Note: the PDK is modified. The flow below ran on IHP SG13G2 with a modified .lib file, in which the cells' delays, pin capacitances and power were randomly rescaled. The results are therefore not those of the original IHP SG13G2. The other PDK files (.lef, .gds, wire RC) are unchanged.

[src/rtl/amns_operand_sequencer.sv]
// Control sequencer between the bridge BRAM and the AMNS operand/result registers:
// loads M'0, M, A, B, kicks FIOS, writes the result back. Optional build macro: AMNS_MOD_CACHE_EN.
module amns_operand_sequencer #(
  parameter int s      = 4,
  parameter int N      = 5,
  parameter int RD_LAT = 2,
  parameter int ADDR_W = $clog2(4*N*s)
) (
  input  logic              clock_i,
  input  logic              reset_i,
  input  logic              start_i,
`ifdef AMNS_MOD_CACHE_EN
  input  logic              reload_mod_i,
`endif
  input  logic              FIOS_done_i,
  output logic              M_prime_0_reg_en_o,
  output logic              M_reg_en_o,
  output logic              A_reg_en_o,
  output logic              B_reg_en_o,
  output logic              FIOS_start_o,
  output logic              BRAM_we_o,
  output logic [ADDR_W-1:0] BRAM_addr_o,
  output logic              BRAM_en_o,
  output logic              done_o,
  output logic              busy_o
);

  localparam int NS      = N * s;
  localparam int CNT_MAX = (NS > RD_LAT) ? NS : RD_LAT;
  localparam int CNT_W   = (CNT_MAX > 1) ? $clog2(CNT_MAX) : 1;

  localparam logic [CNT_W-1:0]  LAST_MP0   = CNT_W'(N - 1);
  localparam logic [CNT_W-1:0]  LAST_NS    = CNT_W'(NS - 1);
  localparam logic [CNT_W-1:0]  LAST_DRAIN = CNT_W'(RD_LAT - 1);

  localparam logic [ADDR_W-1:0] BASE_M = ADDR_W'(NS);
  localparam logic [ADDR_W-1:0] BASE_A = ADDR_W'(2 * NS);
  localparam logic [ADDR_W-1:0] BASE_B = ADDR_W'(3 * NS);

  localparam logic [1:0] TAG_MP0 = 2'd0;
  localparam logic [1:0] TAG_M   = 2'd1;
  localparam logic [1:0] TAG_A   = 2'd2;
  localparam logic [1:0] TAG_B   = 2'd3;

  typedef enum logic [3:0] {
    IDLE,
    LD_MP0,
    LD_M,
    LD_A,
    LD_B,
    DRAIN,
    START,
    WAIT,
    STORE,
    DONE
  } state_t;

  state_t             state;
  state_t             state_n;
  logic [CNT_W-1:0]   cnt;
  logic [CNT_W-1:0]   cnt_n;

  logic [ADDR_W-1:0]  addr_n;
  logic               en_n;
  logic               we_n;
  logic               fstart_n;
  logic               done_n;
  logic               busy_n;
  logic               vld_n;
  logic [1:0]         tag_n;

  logic               vld_p [RD_LAT];
  logic [1:0]         tag_p [RD_LAT];

`ifdef AMNS_MOD_CACHE_EN
  logic               mod_valid;
`endif

  // Next-state and next-output decode; every output is registered from these.
  always_comb begin
    state_n = state;
    cnt_n   = cnt;

    case (state)
      IDLE: begin
        if (start_i) begin
          cnt_n = '0;
`ifdef AMNS_MOD_CACHE_EN
          state_n = (mod_valid && !reload_mod_i) ? LD_A : LD_MP0;
`else
          state_n = LD_MP0;
`endif
        end
      end
      LD_MP0: begin
        if (cnt == LAST_MP0) begin
          state_n = LD_M;
          cnt_n   = '0;
        end else begin
          cnt_n = cnt + 1'b1;
        end
      end
      LD_M: begin
        if (cnt == LAST_NS) begin
          state_n = LD_A;
          cnt_n   = '0;
        end else begin
          cnt_n = cnt + 1'b1;
        end
      end
      LD_A: begin
        if (cnt == LAST_NS) begin
          state_n = LD_B;
          cnt_n   = '0;
        end else begin
          cnt_n = cnt + 1'b1;
        end
      end
      LD_B: begin
        if (cnt == LAST_NS) begin
          state_n = DRAIN;
          cnt_n   = '0;
        end else begin
          cnt_n = cnt + 1'b1;
        end
      end
      DRAIN: begin
        if (cnt == LAST_DRAIN) begin
          state_n = START;
          cnt_n   = '0;
        end else begin
          cnt_n = cnt + 1'b1;
        end
      end
      START: begin
        state_n = WAIT;
      end
      WAIT: begin
        if (FIOS_done_i) begin
          state_n = STORE;
          cnt_n   = '0;
        end
      end
      STORE: begin
        if (cnt == LAST_NS) begin
          state_n = DONE;
          cnt_n   = '0;
        end else begin
          cnt_n = cnt + 1'b1;
        end
      end
      DONE: begin
        state_n = IDLE;
      end
      default: begin
        state_n = IDLE;
        cnt_n   = '0;
      end
    endcase

    addr_n   = '0;
    en_n     = 1'b0;
    we_n     = 1'b0;
    fstart_n = 1'b0;
    done_n   = 1'b0;
    vld_n    = 1'b0;
    tag_n    = TAG_MP0;
    busy_n   = (state_n != IDLE);

    case (state_n)
      LD_MP0: begin
        en_n   = 1'b1;
        vld_n  = 1'b1;
        tag_n  = TAG_MP0;
        addr_n = ADDR_W'(cnt_n);
      end
      LD_M: begin
        en_n   = 1'b1;
        vld_n  = 1'b1;
        tag_n  = TAG_M;
        addr_n = BASE_M + ADDR_W'(cnt_n);
      end
      LD_A: begin
        en_n   = 1'b1;
        vld_n  = 1'b1;
        tag_n  = TAG_A;
        addr_n = BASE_A + ADDR_W'(cnt_n);
      end
      LD_B: begin
        en_n   = 1'b1;
        vld_n  = 1'b1;
        tag_n  = TAG_B;
        addr_n = BASE_B + ADDR_W'(cnt_n);
      end
      START: fstart_n = 1'b1;
      STORE: begin
        en_n   = 1'b1;
        we_n   = 1'b1;
        addr_n = ADDR_W'(cnt_n);
      end
      DONE: done_n = 1'b1;
      default: ;
    endcase
  end

  always_ff @(posedge clock_i or negedge reset_i) begin
    if (!reset_i) begin
      state              <= IDLE;
      cnt                <= '0;
      BRAM_addr_o        <= '0;
      BRAM_en_o          <= 1'b0;
      BRAM_we_o          <= 1'b0;
      FIOS_start_o       <= 1'b0;
      done_o             <= 1'b0;
      busy_o             <= 1'b0;
      M_prime_0_reg_en_o <= 1'b0;
      M_reg_en_o         <= 1'b0;
      A_reg_en_o         <= 1'b0;
      B_reg_en_o         <= 1'b0;
      for (int i = 0; i < RD_LAT; i++) begin
        vld_p[i] <= 1'b0;
        tag_p[i] <= TAG_MP0;
      end
    end else begin
      state        <= state_n;
      cnt          <= cnt_n;
      BRAM_addr_o  <= addr_n;
      BRAM_en_o    <= en_n;
      BRAM_we_o    <= we_n;
      FIOS_start_o <= fstart_n;
      done_o       <= done_n;
      busy_o       <= busy_n;

      // Stage 0 travels with the issued address; stage k lags it by k cycles.
      vld_p[0] <= vld_n;
      tag_p[0] <= tag_n;
      for (int i = 1; i < RD_LAT; i++) begin
        vld_p[i] <= vld_p[i-1];
        tag_p[i] <= tag_p[i-1];
      end

      // Final register lands the enable RD_LAT cycles after its address.
      M_prime_0_reg_en_o <= vld_p[RD_LAT-1] && (tag_p[RD_LAT-1] == TAG_MP0);
      M_reg_en_o         <= vld_p[RD_LAT-1] && (tag_p[RD_LAT-1] == TAG_M);
      A_reg_en_o         <= vld_p[RD_LAT-1] && (tag_p[RD_LAT-1] == TAG_A);
      B_reg_en_o         <= vld_p[RD_LAT-1] && (tag_p[RD_LAT-1] == TAG_B);
    end
  end

`ifdef AMNS_MOD_CACHE_EN
  // Modulus words stay resident in M'0/M once a full LD_M has completed.
  always_ff @(posedge clock_i or negedge reset_i) begin
    if (!reset_i) begin
      mod_valid <= 1'b0;
    end else if (state == LD_M && cnt == LAST_NS) begin
      mod_valid <= 1'b1;
    end
  end
`endif

  enable_onehot: assert property (@(posedge clock_i) disable iff (!reset_i)
    $onehot0({M_prime_0_reg_en_o, M_reg_en_o, A_reg_en_o, B_reg_en_o}));

  addr_in_range: assert property (@(posedge clock_i) disable iff (!reset_i)
    BRAM_addr_o <= ADDR_W'(4 * NS - 1));

endmodule

[config.mk]
export PLATFORM = ihp-sg13g2
export DESIGN_NAME = amns_operand_sequencer
export DESIGN_NICKNAME = d
export VERILOG_FILES = /design/src/rtl/amns_operand_sequencer.sv
export SDC_FILE = /design/constraint.sdc
export NUM_CORES = 1
export LEC_CHECK = 0
export BUFFER_PORTS_ARGS = -buffer_cell sg13g2_buf_4
export CORE_MARGIN = 25
export CORE_UTILIZATION = 35
export CTS_BUF_LIST = sg13g2_buf_8 sg13g2_buf_16
export CTS_CLUSTER_SIZE = 5
export DETAILED_ROUTE_END_ITERATION = 8
export GPL_ROUTABILITY_DRIVEN = 0
export LIB_FILES = /design/modified/sg13g2_stdcell_typ_1p20V_25C.lib
export PLACE_DENSITY_LB_ADDON = 0.2
export SLEW_MARGIN = 20
export SYNTH_ARGS = -nofsm -noshare
export SYNTH_HDL_FRONTEND = slang
export SYNTH_SLANG_ARGS = --single-unit
[constraint.sdc]
create_clock -name clock_i -period 3.2 [get_ports clock_i]
set_input_delay 0.64 -clock clock_i [delete_from_list [all_inputs] [get_ports clock_i]]
set_output_delay 0.64 -clock clock_i [all_outputs]
set_load 0.005 [all_outputs]
[ihp-sg13g2_excerpts/config.mk]
# Excerpt of ihp-sg13g2/config.mk
# The design's config.mk overrides what is set with ?=.
export DONT_USE_CELLS += \
sg13g2_lgcp_1 \
sg13g2_sighold \
sg13g2_slgcp_1 \
sg13g2_dfrbp_2
export IO_PLACER_V ?= Metal2
export IO_PLACER_H ?= Metal3
export CORE_MARGIN ?= 17.5
export PLACE_DENSITY ?= 0.65
export MIN_ROUTING_LAYER    ?= Metal2
export MAX_ROUTING_LAYER    ?= Metal5
[ihp-sg13g2_excerpts/tech.lef]
# Excerpt of ihp-sg13g2/lef/sg13g2_tech.lef
LAYER Metal2
  TYPE ROUTING ;
  DIRECTION VERTICAL ;
  PITCH 0.48 ;
  WIDTH 0.20 ;
END Metal2
LAYER Metal3
  TYPE ROUTING ;
  DIRECTION HORIZONTAL ;
  PITCH 0.42 ;
  WIDTH 0.20 ;
END Metal3
LAYER Metal4
  TYPE ROUTING ;
  DIRECTION VERTICAL ;
  PITCH 0.48 ;
  WIDTH 0.20 ;
END Metal4
LAYER Metal5
  TYPE ROUTING ;
  DIRECTION HORIZONTAL ;
  PITCH 0.42 ;
  WIDTH 0.20 ;
END Metal5
# Excerpt of ihp-sg13g2/lef/sg13g2_stdcell.lef
SITE CoreSite
  CLASS CORE ;
  SIZE 0.48 BY 3.78 ;
END CoreSite
[ihp-sg13g2_excerpts/setRC.tcl]
# Excerpt of ihp-sg13g2/setRC.tcl
# kohm/um and pF/um, for estimates until the routed wires are extracted.
set_layer_rc -layer Metal2 -resistance 2.53519E-03 -capacitance 1.69121E-04
set_layer_rc -layer Metal3 -resistance 1.54329E-03 -capacitance 1.82832E-04
set_layer_rc -layer Metal4 -resistance 6.31424E-04 -capacitance 1.66454E-04
set_layer_rc -layer Metal5 -resistance 6.84051E-04 -capacitance 8.57431E-05
set_wire_rc -signal -resistance 2.07259E-03 -capacitance 1.73072E-04
set_wire_rc -clock -resistance 2.48603E-03 -capacitance 1.44812E-04
[ihp-sg13g2_excerpts/modified/cells.lib]
/* Modified .lib (not the original IHP SG13G2 values) */
/* An excerpt, not the whole library; the values are the modified ones that the flow read. It holds,
   for a selection of cell families, the type with the most instances after synthesis of the first
   run. It also covers part of the worst setup path after synthesis of the first run. Delay tables
   are given for some arcs of that path, cut to the rows and columns near its slews and loads. The
   other tables are samples, cut to their first index points. Other cells, attributes and tables are
   omitted. */
/* /design/modified/sg13g2_stdcell_typ_1p20V_25C.lib (modified) */
library (sg13g2_stdcell_typ_1p20V_25C) {
  delay_model : table_lookup;
  capacitive_load_unit (1,pf);
  leakage_power_unit : "1pW";
  time_unit : "1ns";
  voltage_unit : "1V";
  input_threshold_pct_fall : 50;
  input_threshold_pct_rise : 50;
  nom_voltage : 1.2;
  output_threshold_pct_fall : 50;
  output_threshold_pct_rise : 50;
  slew_lower_threshold_pct_fall : 20;
  slew_lower_threshold_pct_rise : 20;
  slew_upper_threshold_pct_fall : 80;
  slew_upper_threshold_pct_rise : 80;
  power_lut_template (POWER_7x7ds1) {
    variable_1 : input_transition_time;
    variable_2 : total_output_net_capacitance;
  }
  lu_table_template (TIMING_DELAY_7x7ds1) {
    variable_1 : input_net_transition;
    variable_2 : total_output_net_capacitance;
  }
  power_lut_template (passive_POWER_7x1ds1) {
    variable_1 : input_transition_time;
  }
  cell (sg13g2_a21oi_1) {
    area : 9.072;
    cell_leakage_power : 207.203;
    pin (Y) {
      direction : "output";
      function : "!((A1*A2)+B1)";
      timing () {
        related_pin : "A2";
        timing_sense : negative_unate;
        timing_type : combinational;
        cell_fall (TIMING_DELAY_7x7ds1) {
          index_1 ("0.0186, 0.0966, 0.174");
          index_2 ("0.001, 0.0234, 0.039");
          values ( \
            "0.038042, 0.120271, 0.17596", \
            "0.0630969, 0.152757, 0.208908", \
            "0.0795666, 0.180893, 0.239304" \
          );
        }
      }
      internal_power () {
        related_pin : "B1";
        rise_power (POWER_7x7ds1) {
          index_1 ("0.0186, 0.0966, 0.174");
          index_2 ("0.001, 0.0234");
          values ( \
            "0.00196225, 0.00235377", \
            "0.00191024, 0.00213601", \
            "0.00204499, 0.00206903" \
          );
        }
      }
    }
    pin (A1) {
      direction : "input";
      capacitance : 0.0030742;
    }
    pin (A2) {
      direction : "input";
      capacitance : 0.00311048;
    }
    pin (B1) {
      direction : "input";
      capacitance : 0.00293586;
    }
  }
  cell (sg13g2_and2_1) {
    area : 9.072;
    cell_leakage_power : 129.353;
    pin (X) {
      direction : "output";
      function : "(A*B)";
      timing () {
        related_pin : "A";
        timing_sense : positive_unate;
        timing_type : combinational;
        cell_rise (TIMING_DELAY_7x7ds1) {
          index_1 ("0.0186, 0.0966, 0.174");
          index_2 ("0.001, 0.0234, 0.039");
          values ( \
            "0.051712, 0.105364, 0.139452", \
            "0.07682, 0.131231, 0.16526", \
            "0.0932966, 0.148352, 0.182557" \
          );
        }
      }
    }
    pin (A) {
      direction : "input";
      capacitance : 0.00274596;
    }
    pin (B) {
      direction : "input";
      capacitance : 0.00273901;
    }
  }
  cell (sg13g2_buf_8) {
    area : 23.5872;
    cell_leakage_power : 664.982;
    pin (X) {
      direction : "output";
      function : "A";
      timing () {
        related_pin : "A";
        timing_sense : positive_unate;
        timing_type : combinational;
        cell_rise (TIMING_DELAY_7x7ds1) {
          index_1 ("0.0966, 0.174");
          index_2 ("0.001, 0.1872, 0.312");
          values ( \
            "0.0936785, 0.167695, 0.211413", \
            "0.118276, 0.194256, 0.23788" \
          );
        }
      }
    }
    pin (A) {
      direction : "input";
      capacitance : 0.00813749;
    }
  }
  cell (sg13g2_dfrbpq_1) {
    area : 48.9888;
    cell_leakage_power : 1005.72;
    pin (Q) {
      direction : "output";
      function : "IQ";
      timing () {
        related_pin : "CLK";
        timing_sense : non_unate;
        timing_type : rising_edge;
        cell_rise (TIMING_DELAY_7x7ds1) {
          index_1 ("0.0186, 0.0966, 0.174");
          index_2 ("0.001, 0.0234, 0.039");
          values ( \
            "0.204769, 0.290238, 0.346982", \
            "0.253987, 0.34021, 0.397106", \
            "0.287613, 0.373677, 0.430559" \
          );
        }
      }
    }
    pin (CLK) {
      direction : "input";
      capacitance : 0.00315744;
      internal_power () {
        rise_power (passive_POWER_7x1ds1) {
          index_1 ("0.0186, 0.0966, 0.174");
          values ( \
            "0.0102735, 0.00991427, 0.00993882" \
          );
        }
      }
    }
    pin (D) {
      direction : "input";
      capacitance : 0.00161837;
    }
    pin (RESET_B) {
      direction : "input";
      capacitance : 0.00579879;
    }
    ff (IQ,IQN) {
      clear : "RESET_B'";
      clocked_on : "CLK";
      next_state : "D";
    }
  }
  cell (sg13g2_inv_1) {
    area : 5.4432;
    cell_leakage_power : 60.4831;
    pin (Y) {
      direction : "output";
      function : "!(A)";
      timing () {
        related_pin : "A";
        timing_sense : negative_unate;
        timing_type : combinational;
        cell_rise (TIMING_DELAY_7x7ds1) {
          index_1 ("0.0186, 0.0966");
          index_2 ("0.001, 0.0234");
          values ( \
            "0.0215929, 0.0891417", \
            "0.0418251, 0.133748" \
          );
        }
      }
    }
    pin (A) {
      direction : "input";
      capacitance : 0.00301082;
    }
  }
  cell (sg13g2_mux2_1) {
    area : 18.144;
    cell_leakage_power : 477.898;
    pin (X) {
      direction : "output";
      function : "(!S*A0)+(S*A1)";
      timing () {
        related_pin : "A0";
        timing_sense : positive_unate;
        timing_type : combinational;
        cell_rise (TIMING_DELAY_7x7ds1) {
          index_1 ("0.0186, 0.0966");
          index_2 ("0.001, 0.0234");
          values ( \
            "0.103424, 0.195873", \
            "0.149915, 0.242799" \
          );
        }
      }
    }
    pin (A0) {
      direction : "input";
      capacitance : 0.00342008;
    }
    pin (A1) {
      direction : "input";
      capacitance : 0.00354807;
    }
    pin (S) {
      direction : "input";
      capacitance : 0.00621188;
    }
  }
  cell (sg13g2_nand2_1) {
    area : 7.2576;
    cell_leakage_power : 80.4331;
    pin (Y) {
      direction : "output";
      function : "!(A*B)";
    }
    pin (A) {
      direction : "input";
      capacitance : 0.00398258;
    }
    pin (B) {
      direction : "input";
      capacitance : 0.00410981;
    }
  }
  cell (sg13g2_nand4_1) {
    area : 10.8864;
    pin (Y) {
      direction : "output";
      function : "!(A*B*C*D)";
      timing () {
        related_pin : "A";
        timing_sense : negative_unate;
        timing_type : combinational;
        cell_fall (TIMING_DELAY_7x7ds1) {
          index_1 ("0.174, 0.3294, 0.6408");
          index_2 ("0.001, 0.0234, 0.039");
          values ( \
            "0.114924, 0.342102, 0.481926", \
            "0.144713, 0.409991, 0.556771", \
            "0.188357, 0.517954, 0.686774" \
          );
        }
      }
    }
    pin (A) {
      direction : "input";
      capacitance : 0.00396202;
    }
    pin (B) {
      direction : "input";
      capacitance : 0.00415427;
    }
    pin (C) {
      direction : "input";
      capacitance : 0.00418012;
    }
    pin (D) {
      direction : "input";
      capacitance : 0.00413909;
    }
  }
  cell (sg13g2_nor2_1) {
    area : 7.2576;
    cell_leakage_power : 150.092;
    pin (Y) {
      direction : "output";
      function : "!(A+B)";
    }
    pin (A) {
      direction : "input";
      capacitance : 0.00407451;
    }
    pin (B) {
      direction : "input";
      capacitance : 0.00391154;
    }
  }
  cell (sg13g2_nor4_2) {
    area : 21.7728;
    pin (Y) {
      direction : "output";
      function : "!(A+B+C+D)";
      timing () {
        related_pin : "B";
        timing_sense : negative_unate;
        timing_type : combinational;
        cell_rise (TIMING_DELAY_7x7ds1) {
          index_1 ("0.0186, 0.0966, 0.174");
          index_2 ("0.001, 0.0468");
          values ( \
            "0.130874, 0.468887", \
            "0.16208, 0.501727", \
            "0.182389, 0.527845" \
          );
        }
      }
    }
    pin (A) {
      direction : "input";
      capacitance : 0.0077169;
    }
    pin (B) {
      direction : "input";
      capacitance : 0.00766099;
    }
    pin (C) {
      direction : "input";
      capacitance : 0.00760056;
    }
    pin (D) {
      direction : "input";
      capacitance : 0.00741552;
    }
  }
  cell (sg13g2_o21ai_1) {
    area : 9.072;
    cell_leakage_power : 149.435;
    pin (Y) {
      direction : "output";
      function : "!((A1+A2)*B1)";
      timing () {
        related_pin : "A1";
        timing_sense : negative_unate;
        timing_type : combinational;
        cell_fall (TIMING_DELAY_7x7ds1) {
          index_1 ("0.0186, 0.0966");
          index_2 ("0.001, 0.0234");
          values ( \
            "0.0551478, 0.168247", \
            "0.0871225, 0.2101" \
          );
        }
      }
      internal_power () {
        related_pin : "B1";
        rise_power (POWER_7x7ds1) {
          index_1 ("0.0186, 0.0966, 0.174");
          index_2 ("0.001, 0.0234");
          values ( \
            "0.00214041, 0.00278949", \
            "0.00194658, 0.00249118", \
            "0.00213398, 0.00230836" \
          );
        }
      }
    }
    pin (A1) {
      direction : "input";
      capacitance : 0.00313554;
    }
    pin (A2) {
      direction : "input";
      capacitance : 0.00310676;
    }
    pin (B1) {
      direction : "input";
      capacitance : 0.00298496;
    }
  }
  cell (sg13g2_or2_1) {
    area : 9.072;
    cell_leakage_power : 126.385;
    pin (X) {
      direction : "output";
      function : "(A+B)";
      timing () {
        related_pin : "A";
        timing_sense : positive_unate;
        timing_type : combinational;
        cell_rise (TIMING_DELAY_7x7ds1) {
          index_1 ("0.0186, 0.0966, 0.174");
          index_2 ("0.001, 0.0234, 0.039");
          values ( \
            "0.072713, 0.15782, 0.213848", \
            "0.120654, 0.206436, 0.262533", \
            "0.151571, 0.238475, 0.294519" \
          );
        }
      }
    }
    pin (A) {
      direction : "input";
      capacitance : 0.00244406;
    }
    pin (B) {
      direction : "input";
      capacitance : 0.00227415;
    }
  }
  cell (sg13g2_xnor2_1) {
    area : 14.5152;
    cell_leakage_power : 188.924;
    pin (Y) {
      direction : "output";
      function : "!(A^B)";
      timing () {
        related_pin : "A";
        timing_sense : non_unate;
        timing_type : combinational;
        cell_rise (TIMING_DELAY_7x7ds1) {
          index_1 ("0.0186, 0.0966");
          index_2 ("0.001, 0.0234");
          values ( \
            "0.0598357, 0.205057", \
            "0.0901316, 0.240441" \
          );
        }
      }
    }
    pin (A) {
      direction : "input";
      capacitance : 0.00579044;
    }
    pin (B) {
      direction : "input";
      capacitance : 0.00524096;
    }
  }
}
(results with the modified .lib)
# Yosys cells after proc, flatten, opt, wreduce, memory -nomap -nowiden
# Cells that the tools add are included.
[op_classes]
n_eq_ne = 22
muxes = 22
addsub = 4
reduce_logical = 12
[ops]
columns = ["op", "count"]
rows = [
  ["$pmux 4 s9", 1],
  ["$mux 4", 8],
  ["$pmux 5 s6", 1],
  ["$pmux 7 s4", 1],
  ["$mux 5", 5],
  ["$eq 4x3->1 const B", 6],
  ["$eq 4x2->1 const B", 4],
  ["$eq 4x4->1 const B", 4],
  ["$add 6x5->7 const A", 2],
  ["$eq 4x1->1 const B", 2],
  ["$reduce_or 4->1", 2],
  ["$add 5x5->6 const A", 1],
  ["$pmux 2 s3", 1],
  ["$add 5x1->5 const B", 1],
  ["$eq 5x1->1 const B", 1],
  ["$eq 5x3->1 const B", 1],
  ["$eq 5x5->1 const B", 1],
  ["$mux 1", 5],
  ["$reduce_or 5->1", 1],
  ["$eq 2x2->1 const B", 2],
  ["$logic_and 1x1->1", 4],
  ["$logic_not 4->1", 1],
  ["$reduce_bool 4->1", 1],
  ["$reduce_or 2->1", 2],
  ["2 further kinds", 2],
]
[word_totals]
ff_bits = 31
elab_cells = 76
in_bits = 4
out_inout_bits = 16

# Depth between registers and ports, before layout
# Gate-level depths: netlist of the first run.
[logic_depth]
depth_word = 6
ltp_mapped = 11
depth_no_buf = 9

# Least setup slack after synthesis of the first run
# No wires, ideal clock.
[synth_path]
path_type = "input port to flip-flop"
from = "input FIOS_done_i"
to = "register BRAM_addr_o[4]"
path_buffers = 1
required_time_ps = 3031
path_slack_ps = 1310
arrival_ps = 1722
path_stages = 8
cell_sequence = "a21oi_1 > a221oi_1 > nand4_1 > a22oi_1 > buf_8 > o21ai_1 > nor4_2 > a21oi_1"
[synth_via]
elab_chain_cells = 5
elab_cells_between_ends = 14
cone_classes = "3 x add/sub; 5 x eq/ne; 5 x mux; 1 x reduce/logical"
[synth_rtl]
columns = ["element", "line_no", "source"]
rows = [
  ["start, declared", "15", "input logic FIOS_done_i,"],
  ["parallel branches: the longest is 4 deep, another holds $add 6x5->7", "n/a", ""],
  ["$pmux 7 s4 (*)", "170", "case (state_n)"],
  ["via addr_n[4]", "63", "logic [ADDR_W-1:0] addr_n;"],
  ["end signal, assigned", "227", "BRAM_addr_o <= addr_n;"],
  ["end, declared", "22", "output logic [ADDR_W-1:0] BRAM_addr_o,"],
]
# Mark *: on every way through the listed nets, which the timed path passes.

# Worst setup path in the final report of the first run
[layout_path]
from = "register cnt[3]"
to = "register BRAM_addr_o[4]"
[layout_via]
elab_chain_cells = 6
elab_cells_between_ends = 27
cone_classes = "4 x add/sub; 8 x eq/ne; 14 x mux; 1 x reduce/logical"
[layout_rtl]
columns = ["element", "line_no", "source"]
rows = [
  ["start, declared", "60", "logic [CNT_W-1:0] cnt;"],
  ["start signal, assigned", "226", "cnt <= cnt_n;"],
  ["parallel branches: the longest is 5 deep, another holds $add 6x5->7", "n/a", ""],
  ["$pmux 7 s4 (*)", "170", ""],
  ["via addr_n[4]", "63", ""],
]
# Marked as above.

# Use of the excerpt's cells after synthesis of the first run
[synth_cell_usage]
columns = ["lib_cell", "count", "total_area_um2"]
rows = [
  ["dfrbpq_1", 31, 1518.7],
  ["o21ai_1", 18, 163.3],
  ["nor2_1", 16, 116.1],
  ["a21oi_1", 15, 136.1],
  ["inv_1", 14, 76.2],
  ["nand2_1", 13, 94.3],
  ["and2_1", 6, 54.4],
  ["buf_8", 5, 117.9],
  ["mux2_1", 3, 54.4],
  ["nand4_1", 2, 21.8],
  ["or2_1", 2, 18.1],
  ["nor4_2", 1, 21.8],
  ["xnor2_1", 1, 14.5],
  ["other types (20)", 58, 645.7],
  ["total", 185, 3053.4],
]

# Worst setup path after synthesis of the first run, arc by arc
# No wires, ideal clock.
[synth_path_start]
path_type = "input port to flip-flop"
port_arrival_ns = 0.6400
[synth_arcs]
columns = ["lib_cell", "arc", "edge_in_out", "input_slew_ns", "fanout", "load_cap_pF", "cell_delay_ns", "out_arrival_ns"]
rows = [
  ["a21oi_1", "A2 -> Y", "rise -> fall", 0.0000, 2, 0.0060, 0.0501, 0.6901],
  ["a221oi_1", "A2 -> Y", "fall -> rise", 0.0498, 6, 0.0196, 0.2582, 0.9483],
  ["nand4_1", "A -> Y", "rise -> fall", 0.2694, 1, 0.0030, 0.1551, 1.1034],
  ["a22oi_1", "B1 -> Y", "fall -> rise", 0.1240, 2, 0.0145, 0.1575, 1.2609],
  ["buf_8", "A -> X", "rise -> rise", 0.1466, 10, 0.0341, 0.1230, 1.3839],
  ["o21ai_1", "A1 -> Y", "rise -> fall", 0.0360, 2, 0.0115, 0.1164, 1.5002],
  ["nor4_2", "B -> Y", "fall -> rise", 0.1032, 1, 0.0030, 0.1787, 1.6790],
  ["a21oi_1", "B1 -> Y", "rise -> fall", 0.1137, 1, 0.0016, 0.0426, 1.7215],
]
[synth_path_end]
arrival_ns = 1.7215
required_time_ns = 3.0313
path_slack_ns = 1.3098

(results with the modified .lib)
==> results of run 1 <==
sequential cells by signal (all words and copies together) (netlist names):
signal / cells
state: 4
busy_o: 1
A_reg_en_o: 1
BRAM_addr_o: 7
BRAM_we_o: 1
M_prime_0_reg_en_o: 1
B_reg_en_o: 1
cnt: 5
vld_p: 2
M_reg_en_o: 1
FIOS_start_o: 1
tag_p: 4
BRAM_en_o: 1
done_o: 1
logic make-up after synthesis:
family	count (synthesis)	synth area share (%)
buf+inv	23	7.84
compound gates	47	15.5
xor+xnor	1	0.475
simple gates	79	24.0
flops	31	49.7
mux	4	2.44
critical path, stage by stage, from the launching register on:
cell and delay (ns):
sg13g2_dfrbpq_1 0.31, sg13g2_nor4_1 0.38, sg13g2_nand4_1 0.27, sg13g2_and3_1 0.11, sg13g2_a221oi_1 0.37, sg13g2_nand2_1 0.26
sg13g2_o21ai_1 0.28, sg13g2_nor4_2 0.12, sg13g2_a21oi_1 0.07
layer usage:
layer   GRT usage (%)  wire length, um  up-vias
Metal5              0                0        -
Metal3           6.30             2460       23
Metal4          0.138              104        0
Metal2           9.08             2660      607
Metal1              -                -      730
path summary, 6_finish.rpt:
kind / start / slack (ns) / to / cells past startpoint
max reg2reg: cnt[3] / 0.86 / BRAM_addr_o[4] / 8
min in group asynchronous: reset_i / 0.73 / BRAM_addr_o[3] / 1
max: cnt[3] / 0.86 / BRAM_addr_o[4] / 8
min reg2reg: tag_p[3] / 0.25 / tag_p[1] / 0
max in group asynchronous: reset_i / 1.77 / vld_p[0] / 4
min: tag_p[3] / 0.25 / tag_p[1] / 0
cell type report:
type / count / area (sq um) / share of cell area (%)
clock buffer: 9 / 212 / 6.13
clock inverter: 1 / 5.44 / 0.157
inverter: 15 / 83.5 / 2.41
multi-input combinational: 131 / 1300 / 37.4
sequential: 31 / 1520 / 43.8
timing repair buffer: 29 / 350 / 10.1
power by group through the flow:
stage          registers [W]  logic (W)  clock network, W
4_1_cts             0.000712   0.000528          0.000329
2_1_floorplan       0.000699   0.000409                 0
3_3_place_gp        0.000715   0.000532                 0
6_report            0.000711   0.000523          0.000321
3_5_place_dp        0.000716   0.000525                 0
5_1_grt             0.000724   0.000589          0.000345
cells in the final DEF, fill, tap and decap left out, types with 2 or more instances in the layout:
master and count:
sg13g2_or2_1 2, sg13g2_nand3_1 6, sg13g2_nand4_1 2, sg13g2_nor3_1 7
sg13g2_nand2b_1 5, sg13g2_mux2_1 3, sg13g2_and3_1 5, sg13g2_dfrbpq_1 31
sg13g2_nand2_1 13, sg13g2_buf_8 9, sg13g2_buf_1 9, sg13g2_nor4_1 3
sg13g2_buf_4 19, sg13g2_a21oi_2 2, sg13g2_a21oi_1 15, sg13g2_and2_1 6
sg13g2_nand3b_1 2, sg13g2_nor2_1 16, sg13g2_o21ai_1 18, sg13g2_inv_1 15
sg13g2_a22oi_1 6, sg13g2_a21o_1 4, sg13g2_a221oi_1 2, sg13g2_nor2b_1 6
stage by stage:
step           hold WS [ns]  cell area (sq um)  setup WS (ns)
6_report              0.253               3470          0.862
4_1_cts               0.252               3470          0.878
5_1_grt               0.258               3470          0.666
3_3_place_gp          0.244               3250          0.788
3_5_place_dp          0.244               3250          0.795
2_1_floorplan         0.243               3050           1.31
==> impl_metrics.xml, run 1 <==
<?xml version="1.0" encoding="UTF-8"?>
<metrics>
  <group name="outcome">
    <metric name="status" unit="">finished clean</metric>
  </group>
  <group name="grt">
    <metric name="grt.total_usage" unit="%">3.80</metric>
    <metric name="number_of_antenna_violations_at_the_first_check_in_global_routing" unit="">0</metric>
    <metric name="overflow" unit="">0</metric>
    <metric name="grt_first_pass_wirelength" unit="mm">8.32</metric>
    <metric name="via_count_of_the_first_global_routing_pass" unit="">1374</metric>
    <metric name="grt_start_max_net_pins" unit="">9</metric>
  </group>
  <group name="yosys">
    <metric name="yosys-top-cells-count" unit="">31 x sg13g2_dfrbpq_1, 18 x sg13g2_o21ai_1, 16 x sg13g2_nor2_1</metric>
    <metric name="synth_cells" unit="">185</metric>
    <metric name="flip_flop_and_latch_count_after_synthesis" unit="">31</metric>
    <metric name="syn_nets" unit="">189</metric>
    <metric name="synth_top_flop_cell" unit="">sg13g2_dfrbpq_1</metric>
    <metric name="synthMostInstantiatedCell" unit="">sg13g2_dfrbpq_1</metric>
    <metric name="yosysUniqueCellTypes" unit="">33</metric>
    <metric name="ys.warnings.count" unit="">1</metric>
    <metric name="synthesis.area_per_instance" unit="sq um">16.5</metric>
    <metric name="synth_largest_area_cell" unit="">sg13g2_dfrbpq_1</metric>
    <metric name="netlist_top_cells_area" unit="">sg13g2_dfrbpq_1 50%, sg13g2_o21ai_1 5.3%, sg13g2_a21oi_1 4.5%, sg13g2_buf_8 3.9%, sg13g2_nor2_1 3.8%</metric>
    <metric name="synth.top_cell.area_share" unit="%">49.7</metric>
    <metric name="synth.cell_area" unit="sq um">3050</metric>
    <metric name="seq_area_frac_synth" unit="%">49.7</metric>
  </group>
  <group name="placement">
    <metric name="number_of_port_buffers" unit="">19</metric>
    <metric name="dp.cells" unit="">206</metric>
    <metric name="detailed_place_hpwl" unit="mm">4.09</metric>
  </group>
  <group name="critical_path">
    <metric name="worst-path-max-fanout" unit="">8</metric>
    <metric name="criticalPathCategory" unit="">register to register</metric>
    <metric name="worst-endpoint-required" unit="ns">3.20</metric>
    <metric name="crit_path_start_kind" unit="">register</metric>
    <metric name="cp_data_arrival_time" unit="ns">2.34</metric>
    <metric name="endpoint_kind" unit="">register</metric>
  </group>
  <group name="hold_path">
    <metric name="hold_path_class" unit="">register to register</metric>
  </group>
  <group name="drt">
    <metric name="finalWirelength" unit="mm">5.22</metric>
    <metric name="initial_drc_count" unit="">89</metric>
    <metric name="remaining_drc_errors" unit="">0</metric>
    <metric name="viasPerCell" unit="">6.30</metric>
    <metric name="detailroute.via_count" unit="">1360</metric>
    <metric name="final_antenna_net_count" unit="">0</metric>
    <metric name="routed_wire_length_per_instance" unit="um">24.2</metric>
    <metric name="drt_pass1_iterations" unit="">4</metric>
  </group>
  <group name="clocking">
    <metric name="clock_tree_from_tritoncts" unit="">done</metric>
    <metric name="cts_root_buf" unit="">sg13g2_buf_8</metric>
    <metric name="cts_htree_levels" unit="">3</metric>
    <metric name="clkTransAtPathRegs" unit="ns">0.03</metric>
    <metric name="hold_buffer_count_at_cts" unit="">0</metric>
    <metric name="cts_resized" unit="">0</metric>
    <metric name="cts_setup_buffers" unit="">0</metric>
    <metric name="cts-buffers-inserted" unit="">9</metric>
    <metric name="worst_skew_pair.late_latency" unit="ns">0.16</metric>
    <metric name="numClockSinks" unit="">31</metric>
    <metric name="clk_path_buf_depth" unit="">2</metric>
  </group>
  <group name="timing">
    <metric name="clock-skew-final" unit="ns">0.00209</metric>
    <metric name="finalSetupViolations" unit="">0</metric>
    <metric name="worst_pin_slew" unit="ns">0.446</metric>
    <metric name="min_period_over_period" unit="%">73.1</metric>
    <metric name="final-max-slew-violation-count" unit="">0</metric>
    <metric name="fin_tns_setup" unit="ns">0</metric>
    <metric name="rsz0062_at_grt" unit="">false</metric>
    <metric name="finalHoldViolCount" unit="">0</metric>
    <metric name="maxClockFrequency" unit="GHz">0.428</metric>
    <metric name="period_needed" unit="ns">2.34</metric>
    <metric name="pins_over_their_fanout_limit" unit="">0</metric>
    <metric name="timing.max_slew.rel_slack" unit="%">82.2</metric>
  </group>
  <group name="power">
    <metric name="max-vdd-ir-drop" unit="mV">1.97</metric>
    <metric name="total_power" unit="W">0.00156</metric>
    <metric name="seq_power_share" unit="%">45.7</metric>
    <metric name="switching_power" unit="W">0.000475</metric>
    <metric name="clock_power_share" unit="%">20.7</metric>
    <metric name="swShare" unit="%">30.5</metric>
    <metric name="power_internal" unit="W">0.00108</metric>
    <metric name="combPwrFrac" unit="%">33.6</metric>
    <metric name="power.density" unit="nW/um^2">449</metric>
    <metric name="power.static_leakage" unit="nW">335</metric>
  </group>
  <group name="floorplan">
    <metric name="top_level_ports" unit="">20</metric>
    <metric name="core-area" unit="sq um">8400</metric>
    <metric name="die_y" unit="um">143</metric>
    <metric name="dieArea" unit="sq um">20600</metric>
    <metric name="well_tap_count" unit="">0</metric>
    <metric name="floorplan.rows" unit="">24</metric>
    <metric name="floorplan.die.width" unit="um">143</metric>
    <metric name="floorplan.initialDensity" unit="%">36.3</metric>
  </group>
  <group name="cells_and_area">
    <metric name="final_net_count" unit="">221</metric>
    <metric name="post_layout_nonfiller_instances" unit="">216</metric>
    <metric name="area_growth" unit="%">13.5</metric>
    <metric name="num-fill-cells" unit="">539</metric>
    <metric name="antenna_cells" unit="">0</metric>
    <metric name="fin_util" unit="%">41.2</metric>
    <metric name="fraction_of_final_layout_cells_with_drive_strength_greater_than_1" unit="%">17.1</metric>
  </group>
  <group name="job">
    <metric name="max-cap-violations" unit="">0</metric>
  </group>
</metrics>
Power figures use the tool's default switching activity.
==> run 2, diff against run 1 <==
==> constraint.sdc (replaced) <==
create_clock -name clock_i -period 1.94 [get_ports clock_i]
set_input_delay 0.388 -clock clock_i [delete_from_list [all_inputs] [get_ports clock_i]]
set_output_delay 0.388 -clock clock_i [all_outputs]
set_load 0.005 [all_outputs]
(results with the modified .lib)
==> run 2 against run 1 <==
  * Sequential share of layout area is 2.9 points lower
  * Critical endpoint unchanged
  * Largest power group unchanged
  * Sequential cell count unchanged
  * Total power grew 77%
  * Register-to-register slack worse by 0.74 ns
==> impl_metrics.xml, run 2 (synthesized netlist as in run 1, its figures left out) <==
<?xml version="1.0" encoding="UTF-8"?>
<metrics>
  <group name="floorplan">
    <metric name="die_y" unit="um">143</metric>
    <metric name="well_tap_count" unit="">0</metric>
    <metric name="top_level_ports" unit="">20</metric>
    <metric name="floorplan.rows" unit="">24</metric>
    <metric name="dieArea" unit="sq um">20600</metric>
    <metric name="floorplan.initialDensity" unit="%">36.3</metric>
    <metric name="core-area" unit="sq um">8400</metric>
    <metric name="floorplan.die.width" unit="um">143</metric>
  </group>
  <group name="drt">
    <metric name="finalWirelength" unit="mm">5.64</metric>
    <metric name="remaining_drc_errors" unit="">0</metric>
    <metric name="routed_wire_length_per_instance" unit="um">23.2</metric>
    <metric name="initial_drc_count" unit="">117</metric>
    <metric name="final_antenna_net_count" unit="">0</metric>
    <metric name="viasPerCell" unit="">5.98</metric>
    <metric name="detailroute.via_count" unit="">1454</metric>
    <metric name="drt_pass1_iterations" unit="">4</metric>
  </group>
  <group name="power">
    <metric name="power_internal" unit="W">0.00190</metric>
    <metric name="total_power" unit="W">0.00275</metric>
    <metric name="power.static_leakage" unit="nW">326</metric>
    <metric name="power.density" unit="nW/um^2">738</metric>
    <metric name="seq_power_share" unit="%">42.9</metric>
    <metric name="swShare" unit="%">30.8</metric>
    <metric name="clock_power_share" unit="%">19.4</metric>
    <metric name="max-vdd-ir-drop" unit="mV">6.46</metric>
    <metric name="combPwrFrac" unit="%">37.7</metric>
    <metric name="switching_power" unit="W">0.000847</metric>
  </group>
  <group name="grt">
    <metric name="grt_start_max_net_pins" unit="">9</metric>
    <metric name="grt_first_pass_wirelength" unit="mm">9.15</metric>
    <metric name="grt.total_usage" unit="%">4.02</metric>
    <metric name="via_count_of_the_first_global_routing_pass" unit="">1520</metric>
    <metric name="overflow" unit="">0</metric>
    <metric name="number_of_antenna_violations_at_the_first_check_in_global_routing" unit="">0</metric>
  </group>
  <group name="critical_path">
    <metric name="crit_path_start_kind" unit="">register</metric>
    <metric name="endpoint_kind" unit="">register</metric>
    <metric name="worst_path_top_cell_family_by_delay" unit="">compound AO/OA/AOI/OAI gates</metric>
    <metric name="crit_path_cell_trace" unit="">nor2b_1 -&gt; a221oi_1 -&gt; buf_1 -&gt; o21ai_1 -&gt; a21oi_2 -&gt; mux2_1 -&gt; nor4_2 -&gt; a21oi_1</metric>
    <metric name="cp_data_arrival_time" unit="ns">1.83</metric>
    <metric name="worst-path-max-fanout" unit="">8</metric>
    <metric name="worst-endpoint-required" unit="ns">1.95</metric>
    <metric name="slowest_delay" unit="ns">0.38</metric>
    <metric name="criticalPathCategory" unit="">register to register</metric>
    <metric name="cp.buffers_inverters" unit="">1</metric>
    <metric name="timing.critical_path.slowest_stage_cell" unit="">sg13g2_dfrbpq_1</metric>
  </group>
  <group name="clocking">
    <metric name="cts_htree_levels" unit="">3</metric>
    <metric name="cts_root_buf" unit="">sg13g2_buf_8</metric>
    <metric name="clk_path_buf_depth" unit="">2</metric>
    <metric name="hold_buffer_count_at_cts" unit="">0</metric>
    <metric name="clkTransAtPathRegs" unit="ns">0.02</metric>
    <metric name="cts-buffers-inserted" unit="">9</metric>
    <metric name="worst_skew_pair.late_latency" unit="ns">0.16</metric>
    <metric name="numClockSinks" unit="">31</metric>
    <metric name="clock_tree_from_tritoncts" unit="">done</metric>
  </group>
  <group name="cells_and_area">
    <metric name="antenna_cells" unit="">0</metric>
    <metric name="most_common_cell_after_layout_fill_and_taps_aside" unit="">sg13g2_buf_1</metric>
    <metric name="reg_top3" unit="">BRAM_addr_o x7, cnt x5</metric>
    <metric name="number_of_flip_flops_under_the_largest_register_name" unit="">7</metric>
    <metric name="post_layout_nonfiller_instances" unit="">243</metric>
    <metric name="top_register" unit="">BRAM_addr_o</metric>
    <metric name="most-common-layout-cells" unit="">30 x sg13g2_buf_1, 27 x sg13g2_dfrbpq_1, 20 x sg13g2_buf_4, 18 x sg13g2_o21ai_1, 15 x sg13g2_a21oi_1</metric>
    <metric name="final_net_count" unit="">248</metric>
    <metric name="area_growth" unit="%">22.0</metric>
    <metric name="fraction_of_final_layout_cells_with_drive_strength_greater_than_1" unit="%">21.8</metric>
  </group>
  <group name="timing">
    <metric name="min_period_over_period" unit="%">93.7</metric>
    <metric name="pins_over_their_fanout_limit" unit="">0</metric>
    <metric name="timing.max_slew.rel_slack" unit="%">87.8</metric>
    <metric name="finalHoldViolCount" unit="">0</metric>
    <metric name="maxClockFrequency" unit="GHz">0.550</metric>
    <metric name="worst_pin_slew" unit="ns">0.306</metric>
    <metric name="fin_tns_setup" unit="ns">0</metric>
    <metric name="period_needed" unit="ns">1.82</metric>
    <metric name="finalWorstSetupSlack" unit="ns">0.122</metric>
    <metric name="final-max-slew-violation-count" unit="">0</metric>
    <metric name="finalSetupViolations" unit="">0</metric>
    <metric name="rsz0062_at_grt" unit="">false</metric>
    <metric name="clock-skew-final" unit="ns">0.00154</metric>
  </group>
  <group name="placement">
    <metric name="dpl_worst_slack" unit="ns">0.0449</metric>
    <metric name="number_of_port_buffers" unit="">19</metric>
    <metric name="detailed_place_hpwl" unit="mm">4.37</metric>
    <metric name="dp.cells" unit="">228</metric>
  </group>
  <group name="outcome">
    <metric name="status" unit="">finished clean</metric>
  </group>
  <group name="hold_path">
    <metric name="hold_path_class" unit="">register to register</metric>
  </group>
  <group name="job">
    <metric name="max-cap-violations" unit="">0</metric>
  </group>
</metrics>
## run 2: layout make-up
class | instances | area (sq um)
multi-input cells | 131 | 1320
repair buffers | 56 | 577
flip-flops and latches | 31 | 1530
inverters | 15 | 85.3
clock buffers | 9 | 212
clock inverters | 1 | 5.44
fillers | 517 | 4680
## run 2: final timing paths
check                          from              to  slack, ns  cells after the start
max in group asynchronous   reset_i       BRAM_en_o       1.03                      3
max reg2reg                state[3]  BRAM_addr_o[4]       0.12                      8
min reg2reg                tag_p[2]        tag_p[0]       0.25                      0
min in group asynchronous   reset_i          cnt[4]       0.46                      1
min                        tag_p[2]        tag_p[0]       0.25                      0
max                        state[3]  BRAM_addr_o[4]       0.12                      8
## run 2: power groups by stage
stage                     registers [W]  logic [W]  clock network (W)
after floorplan                 0.00115   0.000675                  0
after detailed placement        0.00117   0.000991                  0
after global placement          0.00117    0.00100                  0
after global routing            0.00119    0.00116           0.000577
after CTS                       0.00116   0.000997           0.000550
final                           0.00118    0.00104           0.000534
## run 2: stage by stage
step                utilization (%)  instance area (sq um)  hold WS [ns]
floorplan                         -                   3050         0.243
global placement               40.8                   3430         0.245
detailed placement             40.8                   3430         0.244
CTS                            43.4                   3640         0.250
global route                   44.3                   3720         0.261
finish                         44.3                   3720         0.253
## run 2: timing repair
item | 4_1_cts | 5_1_grt
endpoints found under the setup margin | 0 | 7
setup buffers | 0 | 5
resized for setup | 0 | 14
## run 2: per-layer routing
metal   part of all wire, %  wire length [um]  track usage (%)
Metal5                    0                 0                0
Metal4                  2.5               141            0.230
Metal3                   44              2490             6.54
Metal2                   53              3010             9.72
==> run 3, diff against run 2 <==
--- a/config.mk
+++ b/config.mk
@@ -14,6 +14,7 @@
 export GPL_ROUTABILITY_DRIVEN = 0
 export LIB_FILES = /design/modified/sg13g2_stdcell_typ_1p20V_25C.lib
 export PLACE_DENSITY_LB_ADDON = 0.2
+export RECOVER_POWER = 100
 export SLEW_MARGIN = 20
 export SYNTH_ARGS = -nofsm -noshare
 export SYNTH_HDL_FRONTEND = slang
==> constraint.sdc (replaced) <==
create_clock -name clock_i -period 2.1 [get_ports clock_i]
set_input_delay 0.42 -clock clock_i [delete_from_list [all_inputs] [get_ports clock_i]]
set_output_delay 0.42 -clock clock_i [all_outputs]
set_load 0.005 [all_outputs]
(results with the modified .lib)
==> run 3 against run 2 <==
  * Global-route usage is 0.20 points lower
  * Total power is 11% lower
  * Sequential share of layout area is 0.80 points higher
  * Non-clock buffer count is 4 lower
  * Count of clock-buffer cells in the layout stayed put
  * Setup slack better by 0.016 ns
  * Clock power is 7.1% lower
  * Final cell count is 1.6% lower
  * Largest cell class unchanged
==> impl_metrics.xml, run 3 (synthesized netlist as in run 1, its figures left out) <==
<?xml version="1.0" encoding="UTF-8"?>
<metrics>
  <group name="timing">
    <metric name="clock-skew-final" unit="ns">0.00273</metric>
    <metric name="finalSetupViolations" unit="">0</metric>
    <metric name="rsz0062_at_grt" unit="">false</metric>
    <metric name="final-max-slew-violation-count" unit="">0</metric>
    <metric name="maxClockFrequency" unit="GHz">0.510</metric>
    <metric name="period_needed" unit="ns">1.96</metric>
    <metric name="finalHoldViolCount" unit="">0</metric>
    <metric name="fin_tns_setup" unit="ns">0</metric>
    <metric name="pins_over_their_fanout_limit" unit="">0</metric>
    <metric name="worst_pin_slew" unit="ns">0.277</metric>
    <metric name="timing.max_slew.rel_slack" unit="%">88.9</metric>
    <metric name="min_period_over_period" unit="%">93.4</metric>
  </group>
  <group name="clocking">
    <metric name="clkTransAtPathRegs" unit="ns">0.03</metric>
    <metric name="cts_htree_levels" unit="">3</metric>
    <metric name="worst_skew_pair.late_latency" unit="ns">0.16</metric>
    <metric name="clock_tree_from_tritoncts" unit="">done</metric>
    <metric name="clk_path_buf_depth" unit="">2</metric>
    <metric name="numClockSinks" unit="">31</metric>
    <metric name="cts_root_buf" unit="">sg13g2_buf_8</metric>
    <metric name="cts-buffers-inserted" unit="">9</metric>
  </group>
  <group name="critical_path">
    <metric name="criticalPathCategory" unit="">register to register</metric>
    <metric name="cp_data_arrival_time" unit="ns">1.97</metric>
    <metric name="worst-path-max-fanout" unit="">5</metric>
    <metric name="worst_path_top_cell_family_by_delay" unit="">simple AND/OR/NAND/NOR gates</metric>
    <metric name="crit_path_start_kind" unit="">register</metric>
    <metric name="timing.critical_path.from" unit="">cnt[1]</metric>
    <metric name="cp.buffers_inverters" unit="">3</metric>
    <metric name="critical_path_depth" unit="">11</metric>
    <metric name="endpoint_kind" unit="">register</metric>
    <metric name="slowest_delay" unit="ns">0.32</metric>
    <metric name="worstRegToRegCells" unit="">11</metric>
    <metric name="worst-endpoint-required" unit="ns">2.11</metric>
    <metric name="timing.critical_path.slowest_stage_cell" unit="">sg13g2_dfrbpq_1</metric>
    <metric name="r2r_start" unit="">cnt[1]</metric>
    <metric name="crit_path_cell_trace" unit="">nand3b_1 -&gt; buf_1 -&gt; or3_1 -&gt; a22oi_1 -&gt; nand4_1 -&gt; a22oi_1 -&gt; buf_2 -&gt; buf_1 -&gt; mux2_2 -&gt; and2_1 -&gt; a21o_1</metric>
  </group>
  <group name="cells_and_area">
    <metric name="top_register" unit="">BRAM_addr_o</metric>
    <metric name="reg_top3" unit="">BRAM_addr_o x7, cnt x5</metric>
    <metric name="final_net_count" unit="">244</metric>
    <metric name="number_of_flip_flops_under_the_largest_register_name" unit="">7</metric>
    <metric name="fin_area" unit="sq um">3640</metric>
    <metric name="num-fill-cells" unit="">520</metric>
    <metric name="area_growth" unit="%">19.1</metric>
    <metric name="most-common-layout-cells" unit="">31 x sg13g2_dfrbpq_1, 30 x sg13g2_buf_1, 18 x sg13g2_o21ai_1</metric>
    <metric name="fraction_of_final_layout_cells_with_drive_strength_greater_than_1" unit="%">9.62</metric>
    <metric name="most_common_cell_after_layout_fill_and_taps_aside" unit="">sg13g2_dfrbpq_1</metric>
    <metric name="antenna_cells" unit="">0</metric>
  </group>
  <group name="outcome">
    <metric name="status" unit="">finished clean</metric>
  </group>
  <group name="power">
    <metric name="power.density" unit="nW/um^2">673</metric>
    <metric name="max-vdd-ir-drop" unit="mV">4.97</metric>
    <metric name="power.static_leakage" unit="nW">327</metric>
  </group>
  <group name="drt">
    <metric name="finalWirelength" unit="mm">5.29</metric>
    <metric name="viasPerCell" unit="">6.14</metric>
    <metric name="final_antenna_net_count" unit="">0</metric>
    <metric name="initial_drc_count" unit="">114</metric>
    <metric name="drt_pass1_iterations" unit="">4</metric>
    <metric name="routed_wire_length_per_instance" unit="um">22.1</metric>
    <metric name="detailroute.via_count" unit="">1468</metric>
    <metric name="remaining_drc_errors" unit="">0</metric>
  </group>
  <group name="floorplan">
    <metric name="die_y" unit="um">143</metric>
    <metric name="core-area" unit="sq um">8400</metric>
    <metric name="well_tap_count" unit="">0</metric>
    <metric name="dieArea" unit="sq um">20600</metric>
    <metric name="top_level_ports" unit="">20</metric>
    <metric name="floorplan.initialDensity" unit="%">36.3</metric>
    <metric name="floorplan.die.width" unit="um">143</metric>
    <metric name="floorplan.rows" unit="">24</metric>
  </group>
  <group name="job">
    <metric name="max-cap-violations" unit="">0</metric>
  </group>
  <group name="placement">
    <metric name="number_of_port_buffers" unit="">19</metric>
    <metric name="dpl-instance-area" unit="sq um">3380</metric>
    <metric name="detailed_place_hpwl" unit="mm">4.10</metric>
  </group>
  <group name="hold_path">
    <metric name="whs_path_depth" unit="">0</metric>
    <metric name="hold_path_class" unit="">register to register</metric>
    <metric name="min-delay-start" unit="">tag_p[2]</metric>
  </group>
  <group name="grt">
    <metric name="number_of_antenna_violations_at_the_first_check_in_global_routing" unit="">0</metric>
    <metric name="overflow" unit="">0</metric>
    <metric name="grt.total_usage" unit="%">3.82</metric>
    <metric name="grt_start_max_net_pins" unit="">9</metric>
    <metric name="via_count_of_the_first_global_routing_pass" unit="">1418</metric>
    <metric name="grt_first_pass_wirelength" unit="mm">8.58</metric>
  </group>
</metrics>
[run 3: cell count changes in the layout (fill, tap and decap cells not counted), moves of 3 or more]
cell / delta
sg13g2_nor2_1: +3
sg13g2_dfrbpq_2: -4
sg13g2_nor2_2: -3
sg13g2_buf_4: -18
sg13g2_dlygate4sd2_1: +16
sg13g2_dfrbpq_1: +4
[run 3: metrics by stage]
stage / setup slack (ns) / hold slack, ns / instances / power, W / util [%]
3_3_place_gp: 0.0501 / 0.244 / 224 / 0.00197 / 40.2
6_report: 0.138 / 0.250 / 239 / 0.00245 / 43.3
2_1_floorplan: 0.260 / 0.243 / 185 / 0.00169 / -
5_1_grt: 0.0152 / 0.251 / 239 / 0.00260 / 43.3
3_5_place_dp: 0.115 / 0.244 / 224 / 0.00194 / 40.2
4_1_cts: 0.0961 / 0.247 / 234 / 0.00245 / 42.8
[run 3: worst reg2reg max path, stage by stage (launching register included)]
cell,delay (ns)
sg13g2_dfrbpq_1,0.32
sg13g2_nand3b_1,0.20
sg13g2_buf_1,0.11
sg13g2_or3_1,0.20
sg13g2_a22oi_1,0.11
sg13g2_nand4_1,0.17
sg13g2_a22oi_1,0.10
sg13g2_buf_2,0.12
sg13g2_buf_1,0.09
sg13g2_mux2_2,0.23
sg13g2_and2_1,0.07
sg13g2_a21o_1,0.09
[run 3: final cells by class]
cell class / count / area [sq um] / share of cell area [%]
Clock buffer: 9 / 212 / 5.84
Clock inverter: 1 / 5.44 / 0.150
Inverter: 15 / 83.5 / 2.30
Multi-Input combinational cell: 131 / 1300 / 35.8
Sequential cell: 31 / 1520 / 41.8
Timing Repair Buffer: 52 / 515 / 14.2
[run 3: timing repair]
action	in CTS	in global routing
gates resized for setup	0	2
setup buffers	0	5
hold buffers	0	0
endpoints found under the setup margin	0	10
hold endpoints to repair	0	0
[run 3: final timing paths]
| path | endpoint | slack (ns) |
|---|---|---|
| setup / recovery | BRAM_addr_o[2] | 0.14 |
| hold / removal | tag_p[0] | 0.25 |
| setup reg to reg | BRAM_addr_o[2] | 0.14 |
| hold reg to reg | tag_p[0] | 0.25 |
| max in group asynchronous | BRAM_addr_o[0] | 1.02 |
| min in group asynchronous | BRAM_addr_o[5] | 0.62 |
[run 3: metal layers]
| metal | vias up | global-route usage (%) | wire (um) |
|---|---|---|---|
| Metal1 | 775 | - | - |
| Metal2 | 646 | 9.40 | 2670 |
| Metal4 | 0 | 0.0230 | 228 |
| Metal5 | - | 0 | 0 |
| Metal3 | 47 | 6.23 | 2380 |
[run 3: power breakdown]
group          total, W  internal (W)  switching (W)
combinational  0.000883      0.000375       0.000507
sequential      0.00107      0.000996      0.0000709
clock          0.000496      0.000325       0.000171
total           0.00245       0.00170       0.000749
